`src/rtl/lpf_pkg.sv`:
```
// Shared types and helpers for the boxcar moving-average filter.
package lpf_pkg;

  typedef enum logic [1:0] {
    BYPASS = 2'd0,
    PRIME  = 2'd1,
    RUN    = 2'd2
  } lpf_state_t;

  localparam int ROUND_FLOOR   = 0;
  localparam int ROUND_HALF_UP = 1;

  // Requests longer than the history buffer collapse onto the longest window.
  function automatic int clamp_k(input int sel, input int max_k);
    return (sel > max_k) ? max_k : sel;
  endfunction

endpackage

```
`src/rtl/boxcar_lpf_stream_if.sv`:
```
// Sample stream between a producer and the boxcar filter.
interface boxcar_lpf_stream_if #(
  parameter int BIT_WIDTH = 24,
  parameter int SEL_W     = 3
);

  logic [SEL_W-1:0]            filt_sel;
  logic                        in_valid;
  logic signed [BIT_WIDTH-1:0] d;
  logic                        out_valid;
  logic signed [BIT_WIDTH-1:0] q;
  logic                        settled;

  modport master (
    output filt_sel, in_valid, d,
    input  out_valid, q, settled
  );

  modport slave (
    input  filt_sel, in_valid, d,
    output out_valid, q, settled
  );

endinterface

```
`src/rtl/sample_ring_ram.sv`:
```
// Circular sample history: one write per accepted sample, asynchronous read
// of the sample a given distance behind the write pointer.
module sample_ring_ram #(
  parameter int WIDTH  = 24,
  parameter int ADDR_W = 6
) (
  input  logic              clk,
  input  logic              reset,
  input  logic              we,
  input  logic [WIDTH-1:0]  wdata,
  input  logic [ADDR_W-1:0] rd_offset,
  output logic [WIDTH-1:0]  rdata
);

  localparam int DEPTH = 1 << ADDR_W;

  logic [WIDTH-1:0]  mem [DEPTH];
  logic [ADDR_W-1:0] wptr;

  // An offset of zero means a full buffer length back, which is the slot about to be overwritten.
  assign rdata = mem[wptr - rd_offset];

  // Storage has no reset; the filter never reads a slot it has not written.
  always_ff @(posedge clk) begin
    if (we) begin
      mem[wptr] <= wdata;
    end
  end

  // Write pointer wraps naturally at the buffer depth.
  always_ff @(posedge clk) begin
    if (reset) begin
      wptr <= '0;
    end else if (we) begin
      wptr <= wptr + ADDR_W'(1);
    end
  end

endmodule

```
`src/rtl/boxcar_lpf_stream.sv`:
```
// Running-sum moving-average low-pass filter with selectable length 2^k.
// One accumulator adds the newest sample and subtracts the oldest one.
module boxcar_lpf_stream
  import lpf_pkg::*;
#(
  parameter int BIT_WIDTH = 24,
  parameter int MAX_LOG2  = 6,
  parameter int ROUND     = 0,
  parameter int SEL_W     = $clog2(MAX_LOG2 + 1)
) (
  input logic                clk,
  input logic                reset,
  boxcar_lpf_stream_if.slave bus
);

  localparam int ACC_W = BIT_WIDTH + MAX_LOG2;

  lpf_state_t                state;
  logic [SEL_W-1:0]          k_cur;
  logic signed [ACC_W-1:0]   acc;
  logic [MAX_LOG2-1:0]       fill;

  logic [SEL_W-1:0]          k_req;
  logic                      len_change;
  logic [SEL_W-1:0]          k_eff;
  lpf_state_t                st_eff;
  logic signed [ACC_W-1:0]   acc_eff;
  logic [MAX_LOG2-1:0]       fill_eff;
  logic [MAX_LOG2-1:0]       n_m1;
  logic [MAX_LOG2-1:0]       rd_offset;
  logic [BIT_WIDTH-1:0]      oldest;
  logic signed [ACC_W-1:0]   d_ext;
  logic signed [ACC_W-1:0]   old_ext;
  logic signed [ACC_W-1:0]   acc_sum;
  logic signed [ACC_W-1:0]   rnd;
  logic signed [ACC_W-1:0]   rnd_sum;
  logic signed [ACC_W-1:0]   shifted;

  lpf_state_t                state_nxt;
  logic signed [ACC_W-1:0]   acc_nxt;
  logic [MAX_LOG2-1:0]       fill_nxt;
  logic signed [BIT_WIDTH-1:0] q_nxt;
  logic                      settled_nxt;

  sample_ring_ram #(
    .WIDTH  (BIT_WIDTH),
    .ADDR_W (MAX_LOG2)
  ) u_ring (
    .clk       (clk),
    .reset     (reset),
    .we        (bus.in_valid),
    .wdata     (bus.d),
    .rd_offset (rd_offset),
    .rdata     (oldest)
  );

  // Window bookkeeping: a length change restarts the window with this sample as its first.
  always_comb begin
    k_req      = SEL_W'(clamp_k(int'(bus.filt_sel), MAX_LOG2));
    len_change = (k_req != k_cur);
    k_eff      = len_change ? k_req : k_cur;
    st_eff     = len_change ? ((k_req == '0) ? BYPASS : PRIME) : state;
    acc_eff    = len_change ? '0 : acc;
    fill_eff   = len_change ? '0 : fill;
    n_m1       = MAX_LOG2'((32'd1 << k_eff) - 32'd1);
    rd_offset  = n_m1 + MAX_LOG2'(1);
    d_ext      = {{MAX_LOG2{bus.d[BIT_WIDTH-1]}}, bus.d};
    old_ext    = {{MAX_LOG2{oldest[BIT_WIDTH-1]}}, oldest};
  end

  // Accumulator update, scaling with optional half-up rounding, and next-state choice.
  always_comb begin
    state_nxt   = st_eff;
    acc_nxt     = acc_eff;
    fill_nxt    = fill_eff;
    q_nxt       = bus.d;
    settled_nxt = 1'b0;
    acc_sum     = acc_eff + d_ext;
    if (st_eff == RUN) begin
      acc_sum = acc_eff + d_ext - old_ext;
    end
    rnd = '0;
    if (ROUND == ROUND_HALF_UP && k_eff != '0) begin
      rnd = ACC_W'(1) << (k_eff - SEL_W'(1));
    end
    rnd_sum = acc_sum + rnd;
    shifted = rnd_sum >>> k_eff;
    case (st_eff)
      BYPASS: begin
        acc_nxt     = '0;
        q_nxt       = bus.d;
        settled_nxt = 1'b1;
      end
      PRIME: begin
        acc_nxt  = acc_sum;
        fill_nxt = fill_eff + MAX_LOG2'(1);
        if (fill_eff == n_m1) begin
          q_nxt       = shifted[BIT_WIDTH-1:0];
          settled_nxt = 1'b1;
          state_nxt   = RUN;
        end
      end
      RUN: begin
        acc_nxt     = acc_sum;
        q_nxt       = shifted[BIT_WIDTH-1:0];
        settled_nxt = 1'b1;
      end
      default: begin
        state_nxt = PRIME;
      end
    endcase
  end

  // Filter state and registered outputs advance only on accepted samples.
  always_ff @(posedge clk) begin
    if (reset) begin
      state         <= PRIME;
      k_cur         <= '0;
      acc           <= '0;
      fill          <= '0;
      bus.q         <= '0;
      bus.out_valid <= 1'b0;
      bus.settled   <= 1'b0;
    end else begin
      bus.out_valid <= bus.in_valid;
      if (bus.in_valid) begin
        state       <= state_nxt;
        k_cur       <= k_eff;
        acc         <= acc_nxt;
        fill        <= fill_nxt;
        bus.q       <= q_nxt;
        bus.settled <= settled_nxt;
      end
    end
  end

endmodule

```
`src/flat_wrapper.sv`:
```
// flat-port wrapper written by rule: the top's interface ports become plain ports
module boxcar_lpf_stream_flat import lpf_pkg::*;
#(
  parameter int BIT_WIDTH = 24,
  parameter int MAX_LOG2  = 6,
  parameter int ROUND     = 0,
  parameter int SEL_W     = $clog2(MAX_LOG2 + 1)
)
  (clk, reset, bus_filt_sel, bus_in_valid, bus_d, bus_out_valid, bus_q, bus_settled);
  boxcar_lpf_stream_if #(.BIT_WIDTH(BIT_WIDTH), .SEL_W(SEL_W)) bus_i ();
  input logic clk;
  input logic reset;
  input wire logic [$bits(bus_i.filt_sel)-1:0] bus_filt_sel;
  input wire logic [$bits(bus_i.in_valid)-1:0] bus_in_valid;
  input wire logic [$bits(bus_i.d)-1:0] bus_d;
  output wire logic [$bits(bus_i.out_valid)-1:0] bus_out_valid;
  output wire logic [$bits(bus_i.q)-1:0] bus_q;
  output wire logic [$bits(bus_i.settled)-1:0] bus_settled;
  assign bus_i.filt_sel = bus_filt_sel;
  assign bus_i.in_valid = bus_in_valid;
  assign bus_i.d = bus_d;
  assign bus_out_valid = bus_i.out_valid;
  assign bus_q = bus_i.q;
  assign bus_settled = bus_i.settled;
  boxcar_lpf_stream #(.BIT_WIDTH(BIT_WIDTH), .MAX_LOG2(MAX_LOG2), .ROUND(ROUND), .SEL_W(SEL_W)) u_core (.clk(clk), .reset(reset), .bus(bus_i));
endmodule
```
`config.mk`:
```
export PLATFORM = ihp-sg13g2
export DESIGN_NAME = boxcar_lpf_stream_flat
export DESIGN_NICKNAME = d
export VERILOG_FILES = /design/src/rtl/lpf_pkg.sv /design/src/rtl/boxcar_lpf_stream_if.sv /design/src/rtl/sample_ring_ram.sv /design/src/rtl/boxcar_lpf_stream.sv /design/src/flat_wrapper.sv
export SDC_FILE = /design/constraint.sdc
export NUM_CORES = 2
export LEC_CHECK = 0
export BUFFER_PORTS_ARGS = -buffer_cell sg13g2_buf_2
export CORE_MARGIN = 20
export CORE_UTILIZATION = 66
export CTS_CLUSTER_DIAMETER = 60
export DETAILED_ROUTE_END_ITERATION = 8
export MAX_ROUTING_LAYER = Metal4
export PLACE_DENSITY = 0.88
export SLEW_MARGIN = 10
export SYNTH_ARGS = -nofsm -noshare
export SYNTH_HDL_FRONTEND = slang
export SYNTH_SLANG_ARGS = --single-unit
```
`constraint.sdc`:
```
create_clock -name clk -period 9.8 [get_ports clk]
set_input_delay 1.96 -clock clk [delete_from_list [all_inputs] [get_ports clk]]
set_output_delay 1.96 -clock clk [all_outputs]
set_load 0.03 [all_outputs]
```
`ihp-sg13g2_excerpts/config.mk`:
```
# From ihp-sg13g2/config.mk (excerpt)
# A value set with ?= is a default, which the design's own settings replace.
export DONT_USE_CELLS += \
sg13g2_lgcp_1 \
sg13g2_sighold \
sg13g2_slgcp_1 \
sg13g2_dfrbp_2
export IO_PLACER_V ?= Metal2
export IO_PLACER_H ?= Metal3
export MIN_ROUTING_LAYER    ?= Metal2
export MAX_ROUTING_LAYER    ?= Metal5
```
`ihp-sg13g2_excerpts/tech.lef`:
```
# From ihp-sg13g2/lef/sg13g2_tech.lef (excerpt)
LAYER Metal1
  TYPE ROUTING ;
  DIRECTION HORIZONTAL ;
  PITCH 0.42 ;
  WIDTH 0.16 ;
END Metal1
LAYER Metal2
  TYPE ROUTING ;
  DIRECTION VERTICAL ;
  PITCH 0.48 ;
  WIDTH 0.20 ;
END Metal2
LAYER Metal3
  TYPE ROUTING ;
  DIRECTION HORIZONTAL ;
  PITCH 0.42 ;
  WIDTH 0.20 ;
END Metal3
LAYER Metal4
  TYPE ROUTING ;
  DIRECTION VERTICAL ;
  PITCH 0.48 ;
  WIDTH 0.20 ;
END Metal4
LAYER Metal5
  TYPE ROUTING ;
  DIRECTION HORIZONTAL ;
  PITCH 0.42 ;
  WIDTH 0.20 ;
END Metal5
# From ihp-sg13g2/lef/sg13g2_stdcell.lef (excerpt)
SITE CoreSite
  CLASS CORE ;
  SIZE 0.48 BY 3.78 ;
END CoreSite
```
`ihp-sg13g2_excerpts/setRC.tcl`:
```
# From ihp-sg13g2/setRC.tcl (excerpt)
# Resistance in kohm and capacitance in pF, per um of wire. Final timing uses extracted values instead.
set_layer_rc -layer Metal2 -resistance 2.53519E-03 -capacitance 1.69121E-04
set_layer_rc -layer Metal3 -resistance 1.54329E-03 -capacitance 1.82832E-04
set_layer_rc -layer Metal4 -resistance 6.31424E-04 -capacitance 1.66454E-04
set_layer_rc -layer Metal5 -resistance 6.84051E-04 -capacitance 8.57431E-05
set_wire_rc -signal -resistance 2.07259E-03 -capacitance 1.73072E-04
set_wire_rc -clock -resistance 2.48603E-03 -capacitance 1.44812E-04
```
`ihp-sg13g2_excerpts/cells.lib`:
```
/* Parts of the Liberty data used for synthesis and timing (excerpt, values as in the source). It
   holds, for a selection of cell families, the type with the most total area after synthesis. It
   also covers part of the worst setup path after layout. Some of that path's arcs have their delay
   table, with only the index points near the path's slews and loads. Of an arc's conditions, only
   those that set its delay on the path are kept. Everything else is left out. */
/* ihp-sg13g2/lib/sg13g2_stdcell_typ_1p20V_25C.lib */
library (sg13g2_stdcell_typ_1p20V_25C) {
  delay_model : table_lookup;
  capacitive_load_unit (1,pf);
  leakage_power_unit : "1pW";
  time_unit : "1ns";
  voltage_unit : "1V";
  nom_temperature : 25;
  nom_voltage : 1.2;
  operating_conditions (sg13g2_stdcell_typ_1p20V_25C) {
    process : 1;
    temperature : 25;
    voltage : 1.2;
  }
  lu_table_template (TIMING_DELAY_7x7ds1) {
    variable_1 : input_net_transition;
    variable_2 : total_output_net_capacitance;
  }
  cell (sg13g2_a22oi_1) {
    area : 10.8486;
    pin (Y) {
      direction : "output";
      function : "!((A1*A2)+(B1*B2))";
      timing () {
        related_pin : "B1";
        timing_sense : negative_unate;
        timing_type : combinational;
        when : "(A1 * !A2)";
        cell_fall (TIMING_DELAY_7x7ds1) {
          index_1 ("0.174, 0.3294, 0.6408, 1.263");
          index_2 ("0.001, 0.0234");
          values ( \
            "0.0807496, 0.201356", \
            "0.101953, 0.253105", \
            "0.129183, 0.333669", \
            "0.164868, 0.452975" \
          );
        }
      }
    }
    pin (A1) {
      direction : "input";
      capacitance : 0.00310361;
    }
    pin (A2) {
      direction : "input";
      capacitance : 0.00309569;
    }
    pin (B1) {
      direction : "input";
      capacitance : 0.00303787;
    }
    pin (B2) {
      direction : "input";
      capacitance : 0.00301539;
    }
  }
  cell (sg13g2_and3_2) {
    area : 12.7008;
    pin (X) {
      direction : "output";
      function : "(A*B*C)";
      timing () {
        related_pin : "C";
        timing_sense : positive_unate;
        timing_type : combinational;
        cell_rise (TIMING_DELAY_7x7ds1) {
          index_1 ("0.3294, 0.6408");
          index_2 ("0.001, 0.0468");
          values ( \
            "0.214039, 0.307874", \
            "0.269278, 0.368721" \
          );
        }
      }
    }
    pin (A) {
      direction : "input";
      capacitance : 0.00255446;
    }
    pin (B) {
      direction : "input";
      capacitance : 0.00252396;
    }
    pin (C) {
      direction : "input";
      capacitance : 0.00252784;
    }
  }
  cell (sg13g2_buf_2) {
    area : 9.072;
    pin (X) {
      direction : "output";
      function : "A";
      timing () {
        related_pin : "A";
        timing_sense : positive_unate;
        timing_type : combinational;
        cell_fall (TIMING_DELAY_7x7ds1) {
          index_1 ("0.0186, 0.0966, 0.174");
          index_2 ("0.001, 0.0468, 0.078");
          values ( \
            "0.0610477, 0.122568, 0.157706", \
            "0.0973287, 0.160149, 0.195372", \
            "0.121182, 0.185907, 0.221283" \
          );
        }
      }
    }
    pin (A) {
      direction : "input";
      capacitance : 0.00261926;
    }
  }
  cell (sg13g2_dfrbpq_1) {
    area : 48.9888;
    cell_leakage_power : 510.516;
    pin (Q) {
      direction : "output";
      function : "IQ";
    }
    pin (CLK) {
      direction : "input";
      capacitance : 0.00276968;
    }
    pin (D) {
      direction : "input";
      capacitance : 0.00141962;
    }
    pin (RESET_B) {
      direction : "input";
      capacitance : 0.00508666;
    }
    ff (IQ,IQN) {
      clear : "RESET_B'";
      clocked_on : "CLK";
      next_state : "D";
    }
  }
  cell (sg13g2_mux2_1) {
    area : 18.144;
    cell_leakage_power : 246.339;
    pin (X) {
      direction : "output";
      function : "(!S*A0)+(S*A1)";
    }
    pin (A0) {
      direction : "input";
      capacitance : 0.00278055;
    }
    pin (A1) {
      direction : "input";
      capacitance : 0.00288461;
    }
    pin (S) {
      direction : "input";
      capacitance : 0.00505031;
    }
  }
  cell (sg13g2_mux4_1) {
    area : 38.1024;
    pin (X) {
      direction : "output";
      function : "(A0*(!S0*!S1))+(A1*(S0*!S1))+(A2*(!S0*S1))+(A3*(S0*S1))";
      timing () {
        related_pin : "S1";
        timing_sense : positive_unate;
        timing_type : combinational;
        when : "(!A1 * A3 * S0)";
        cell_rise (TIMING_DELAY_7x7ds1) {
          index_1 ("0.174, 0.3294, 0.6408");
          index_2 ("0.001, 0.0234, 0.039");
          values ( \
            "0.123719, 0.20492, 0.25008", \
            "0.151927, 0.23645, 0.281738", \
            "0.190877, 0.283406, 0.328524" \
          );
        }
      }
    }
    pin (A0) {
      direction : "input";
      capacitance : 0.0027824;
    }
    pin (A1) {
      direction : "input";
      capacitance : 0.00275974;
    }
    pin (A2) {
      direction : "input";
      capacitance : 0.00278105;
    }
    pin (A3) {
      direction : "input";
      capacitance : 0.00284281;
    }
    pin (S0) {
      direction : "input";
      capacitance : 0.00824878;
    }
    pin (S1) {
      direction : "input";
      capacitance : 0.00501805;
    }
  }
  cell (sg13g2_nand4_1) {
    area : 10.8864;
    pin (Y) {
      direction : "output";
      function : "!(A*B*C*D)";
      timing () {
        related_pin : "A";
        timing_sense : negative_unate;
        timing_type : combinational;
        cell_fall (TIMING_DELAY_7x7ds1) {
          index_1 ("0.0186, 0.0966, 0.174");
          index_2 ("0.001, 0.0234");
          values ( \
            "0.0571422, 0.23621", \
            "0.0832838, 0.269501", \
            "0.101703, 0.302745" \
          );
        }
      }
    }
    pin (A) {
      direction : "input";
      capacitance : 0.00287103;
    }
    pin (B) {
      direction : "input";
      capacitance : 0.00301034;
    }
    pin (C) {
      direction : "input";
      capacitance : 0.00302907;
    }
    pin (D) {
      direction : "input";
      capacitance : 0.00299934;
    }
  }
  cell (sg13g2_o21ai_1) {
    area : 9.072;
    cell_leakage_power : 126.64;
    pin (Y) {
      direction : "output";
      function : "!((A1+A2)*B1)";
      timing () {
        related_pin : "A2";
        timing_sense : negative_unate;
        timing_type : combinational;
        cell_rise (TIMING_DELAY_7x7ds1) {
          index_1 ("0.0186, 0.0966, 0.174");
          index_2 ("0.001, 0.0234");
          values ( \
            "0.0584838, 0.216364", \
            "0.0878974, 0.251992", \
            "0.108542, 0.286795" \
          );
        }
      }
    }
    pin (A1) {
      direction : "input";
      capacitance : 0.00337155;
    }
    pin (A2) {
      direction : "input";
      capacitance : 0.0033406;
    }
    pin (B1) {
      direction : "input";
      capacitance : 0.00320963;
    }
  }
}
```
# The excerpt's cells in the synthesized netlist
[synth_cell_usage]
columns = ["cell_type", "count", "area_um2"]
rows = [
  ["dfrbpq_1", 1609, 78823.0],
  ["mux2_1", 1456, 26417.7],
  ["mux4_1", 288, 10973.5],
  ["o21ai_1", 549, 4980.5],
  ["a22oi_1", 148, 1605.6],
  ["buf_2", 159, 1442.4],
  ["nand4_1", 57, 620.5],
  ["and3_2", 4, 50.8],
  ["types not in the excerpt (36)", 3553, 35371.7],
  ["total", 7823, 160285.8],
]

# Cell delays on the worst setup path of the routed design
# Extracted parasitics: loads include the wires, and delays are computed at the effective capacitance, not at the whole load.
[layout_path_start]
kind = "input-to-reg"
port_arrival_ns = 1.9600
[layout_arcs]
columns = ["cell_type", "arc", "edge_in_out", "wire_delay_in_ns", "in_slew_ns", "fanout", "output_load_pF", "cell_delay_ns", "out_arrival_ns"]
rows = [
  ["buf_2", "A to X", "fall to fall", 0.0002, 0.0003, 7, 0.0368, 0.0999, 2.0601],
  ["buf_1", "A to X", "fall to fall", 0.0006, 0.0679, 8, 0.0366, 0.1587, 2.2194],
  ["buf_1", "A to X", "fall to fall", 0.0006, 0.1186, 6, 0.0315, 0.1659, 2.3859],
  ["a21o_1", "A1 to X", "fall to fall", 0.0003, 0.1037, 4, 0.0212, 0.1817, 2.5680],
  ["a22oi_1", "A2 to Y", "fall to rise", 0.0003, 0.0827, 8, 0.0453, 0.3447, 2.9129],
  ["and3_2", "C to X", "rise to rise", 0.0021, 0.4006, 5, 0.0278, 0.2819, 3.1969],
  ["buf_1", "A to X", "rise to rise", 0.0006, 0.0885, 7, 0.0576, 0.2406, 3.4382],
  ["buf_1", "A to X", "rise to rise", 0.0012, 0.2389, 7, 0.0678, 0.3067, 3.7461],
  ["buf_1", "A to X", "rise to rise", 0.0007, 0.2800, 7, 0.0691, 0.3188, 4.0656],
  ["buf_1", "A to X", "rise to rise", 0.0017, 0.2852, 7, 0.0695, 0.3208, 4.3882],
  ["mux4_1", "S1 to X", "rise to rise", 0.0018, 0.2868, 1, 0.0232, 0.2267, 4.6167],
  ["a21oi_1", "A2 to Y", "rise to fall", 0.0007, 0.1146, 1, 0.0150, 0.1430, 4.7604],
  ["[... 3 more ...]", "--", "--", "--", "--", "--", "--", "--", "--"],
  ["a22oi_1", "B1 to Y", "rise to fall", 0.0028, 0.4951, 1, 0.0073, 0.1666, 6.0828],
  ["nand2b_1", "A_N to Y", "fall to fall", 0.0001, 0.1286, 1, 0.0067, 0.1278, 6.2107],
  ["a22oi_1", "B1 to Y", "fall to rise", 0.0001, 0.0606, 6, 0.0400, 0.3040, 6.5148],
  ["nand4_1", "C to Y", "rise to fall", 0.0015, 0.3585, 3, 0.0117, 0.2554, 6.7717],
  ["nand3_1", "C to Y", "fall to rise", 0.0001, 0.1857, 5, 0.0217, 0.1719, 6.9437],
  ["nand3b_1", "C to Y", "rise to fall", 0.0003, 0.1558, 5, 0.0180, 0.2109, 7.1549],
  ["nand3_1", "C to Y", "fall to rise", 0.0002, 0.1763, 2, 0.0070, 0.1053, 7.2604],
  ["nand3_1", "C to Y", "rise to fall", 0.0000, 0.0753, 3, 0.0209, 0.1993, 7.4598],
  ["mux2_1", "S to X", "fall to rise", 0.0002, 0.2175, 1, 0.0049, 0.1899, 7.6498],
  ["nand4_1", "A to Y", "rise to fall", 0.0001, 0.0388, 2, 0.0110, 0.1450, 7.7949],
  ["mux2_1", "A0 to X", "fall to fall", 0.0002, 0.1521, 1, 0.0057, 0.1621, 7.9572],
  ["o21ai_1", "A2 to Y", "fall to rise", 0.0000, 0.0452, 1, 0.0030, 0.0824, 8.0397],
]
[layout_path_end]
arrival_ns = 8.0397
t_required_ns = 10.1176
path_slack_ns = 2.0779

==> flow_metrics.tcl <==
set metrics [dict create \
    cts_tree "done" \
    die_w_microns 533 \
    critPathCaptureType "flop" \
    grt_pass1_wl_mm 629 \
    ys_warn_count 1 \
    power.share.combinational 0.099 \
    grt_usage 0.264 \
    finalPower_mw 17.2 \
    cts_buffers 259 \
    finalHoldViolCount 0 \
    gp_congestion 0.745 \
    fin_setup_tns_ps 0 \
    ys_seq_area_frac 0.492 \
    nNetsFinal 9753 \
    ys_types 44 \
    fillers 8507 \
    cellPowerDensity_nw_per_um2 95.0 \
    taps 0 \
    ant_nets 0 \
    post-route-min-period_ps 7720 \
    seqPwrFrac 0.533 \
    first_pass_iters 8 \
    violations "max-fanout violations" \
    grt_overflow 0 \
    skew_ps 17.5 \
    r2r_slack_ps 3020 \
    fmax_mhz 129 \
    grt_pass1_vias 71100 \
    fanout_violations 1 \
    worst-endpoint-arrival_ps 8040 \
    die_area_sq_um 284000 \
    syn_inst 7823 \
    power.internal_mw 13.9 \
    drt_iter0_drc 9173 \
    core_sq_um 240000 \
    stdcell_area_sq_um 181000 \
    ioPinCount 56 \
    synth_top_area_cell "dfrbpq_1" \
    fin_cells 9764 \
    syn_to_final_growth_pct 13.1 \
    r2r-start "u_core.u_ring.wptr[0]$_SDFFE_PP0P_" \
    p_sw_mw 3.30 \
    antenna_found_initial 2 \
    place_area_sq_um 168000 \
    ir_worst_vdd_mv 4.77 \
    drive_above_1_share 0.0426 \
    setup_viol 0 \
    critPathLaunch "bus_filt_sel[1]" \
    reg2reg_to "u_core.bus.q[19]$_SDFFE_PP0P_" \
    pre_cts_slack_ps 1960 \
    vias_per_cell 7.73 \
    timing.final.crit_share 0.788 \
    tightest_slew_ps 1230 \
    drcViolationCount 0 \
    htreeDepth 5 \
    cts_resized 0 \
    synthFlopType "dfrbpq_1" \
    route.final.wire_length_mm 439 \
    clk_latency_ps 460 \
    p_leak_nw 5090 \
    holdWs_ps 285 \
    synth_top_area_share 0.492 \
    post-route-util 0.755 \
    required_ps 10120 \
    max-slew-margin-rel 0.511 \
    cts-root-buf "buf_16" \
    path_clk_slew_ps 20 \
    drv_cap 0 \
    synth_area_leaders "dfrbpq_1 (49%), mux2_1 (16%), mux4_1 (6.8%)" \
    io_buffers 55 \
    maxSlewViolCount 0 \
    clock_path_buffers 4 \
    fp.dieH_microns 533 \
    path_max_fanout 8 \
    ys_ff_latch 1609 \
    status "finished, violations left" \
    syn-mean-instance-area_sq_um 20.5 \
    vias 75500 \
    worst_slack_ps 2080 \
    swShare 0.192 \
    start_util 0.667 \
    place_inst 9462 \
    cts.sinks 1609 \
    syn_area_sq_um 160000 \
    ff2ff_path_depth 26 \
    layout_common_cells "dfrbpq_1 (1609), tiehi (1609), mux2_1 (1456), buf_1 (996), o21ai_1 (549)" \
    clockPowerShare 0.368 \
    diodes 0 \
    crit_end "u_core.bus.q[19]$_SDFFE_PP0P_" \
    critPathLaunchType "input pin" \
    post-cts-setup-buffers 0 \
    hold_class "reg2reg" \
    grt_max_degree 17 \
    std_cell_rows 129 \
    post_drt_wl_per_cell_microns 45.0 \
    cts_hold_buf 0 \
    rsz0062_at_grt "false" \
    crit_type "in2reg" \
    post-dp-hpwl_mm 309 \
]
[cell type report]
type	instances	area [sq um]	share of cell area
clock buffer	281	12700	0.0701
clock inverter	21	134	0.000741
inverter	131	726	0.00400
multi-input combinational	5052	69400	0.383
sequential	1609	78800	0.435
tie	1609	11700	0.0644
timing repair buffer	1061	7820	0.0432
[routing by layer]
layer,GRT usage,wire length [microns],vias to the layer above
Metal5,-,0,-
Metal4,0.0363,60400,0
Metal3,0.292,187000,7221
Metal2,0.457,192000,36400
Metal1,-,-,31900
[kinds of logic (layout without fill, tap and decap cells)]
| family | count (synthesis) | count (layout) | synth area share |
|---|---|---|---|
| flops | 1609 | 1609 | 0.492 |
| buf+inv | 1161 | 1494 | 0.0751 |
| other cells | 1 | 1609 | 0.0000453 |
| simple gates | 1988 | 1988 | 0.113 |
| xor+xnor | 97 | 97 | 0.00878 |
| mux | 1744 | 1744 | 0.233 |
| compound gates | 1223 | 1223 | 0.0783 |
[state kept, by name (all words and copies together), names as in the netlist, 2 cells and up]
register	count
u_core.acc	30
u_core.bus.q	24
u_core.fill	6
u_core.k_cur	3
u_core.state	2
u_core.u_ring.mem	1536
u_core.u_ring.wptr	6
[how the worst min path moves through the flow]
stage | from | end | cells past startpoint
3_3_place_gp | u_core.u_ring.mem[15][22]$_DFFE_PP_ | u_core.u_ring.mem[15][22]$_DFFE_PP_ | 2
5_1_grt | u_core.u_ring.mem[15][21]$_DFFE_PP_ | u_core.u_ring.mem[15][21]$_DFFE_PP_ | 2
3_5_place_dp | u_core.u_ring.mem[4][22]$_DFFE_PP_ | u_core.u_ring.mem[4][22]$_DFFE_PP_ | 2
2_1_floorplan | u_core.u_ring.mem[0][2]$_DFFE_PP_ | u_core.u_ring.mem[0][2]$_DFFE_PP_ | 2
4_1_cts | u_core.u_ring.mem[13][20]$_DFFE_PP_ | u_core.u_ring.mem[13][20]$_DFFE_PP_ | 2
6_report | u_core.u_ring.mem[12][23]$_DFFE_PP_ | u_core.u_ring.mem[12][23]$_DFFE_PP_ | 2
[synth_stat cells, types with 24 or more instances]
library cell  count
nor2_1          321
a221oi_1        160
nand4_1          57
o21ai_1         549
or4_1            24
buf_8           114
mux2_1         1456
or3_1            34
a22oi_1         148
buf_4           169
xnor2_1          76
and3_1           86
dfrbpq_1       1609
nand3_1         202
nand2b_1        122
nand2_1         439
buf_2           159
a21o_1           80
a21oi_1         281
or2_1           141
buf_1           576
mux4_1          288
inv_1           126
nor3_1          214
nor4_1          153
nor2b_1          46
and2_1           58
[critical path, stage by stage]
cell and delay [ps]:
buf_2 100, buf_1 160, buf_1 170, a21o_1 180, a22oi_1 340, and3_2 280
buf_1 240, buf_1 310, buf_1 320, buf_1 320, mux4_1 230, a21oi_1 140
a221oi_1 440, o21ai_1 260, a21oi_1 460, a22oi_1 170, nand2b_1 130, a22oi_1 300
nand4_1 260, nand3_1 170, nand3b_1 210, nand3_1 110, nand3_1 200, mux2_1 190
nand4_1 140, mux2_1 160, o21ai_1 80
[power groups by stage]
stage	Combinational (mW)	Sequential, mW	Clock, mW
floorplan	1.28	9.20	0
global placement	1.54	9.22	0
detailed placement	1.57	9.23	0
CTS	1.61	9.17	6.24
global route	1.77	9.18	6.48
finish	1.71	9.18	6.34
(Power assumes the default switching activity.)
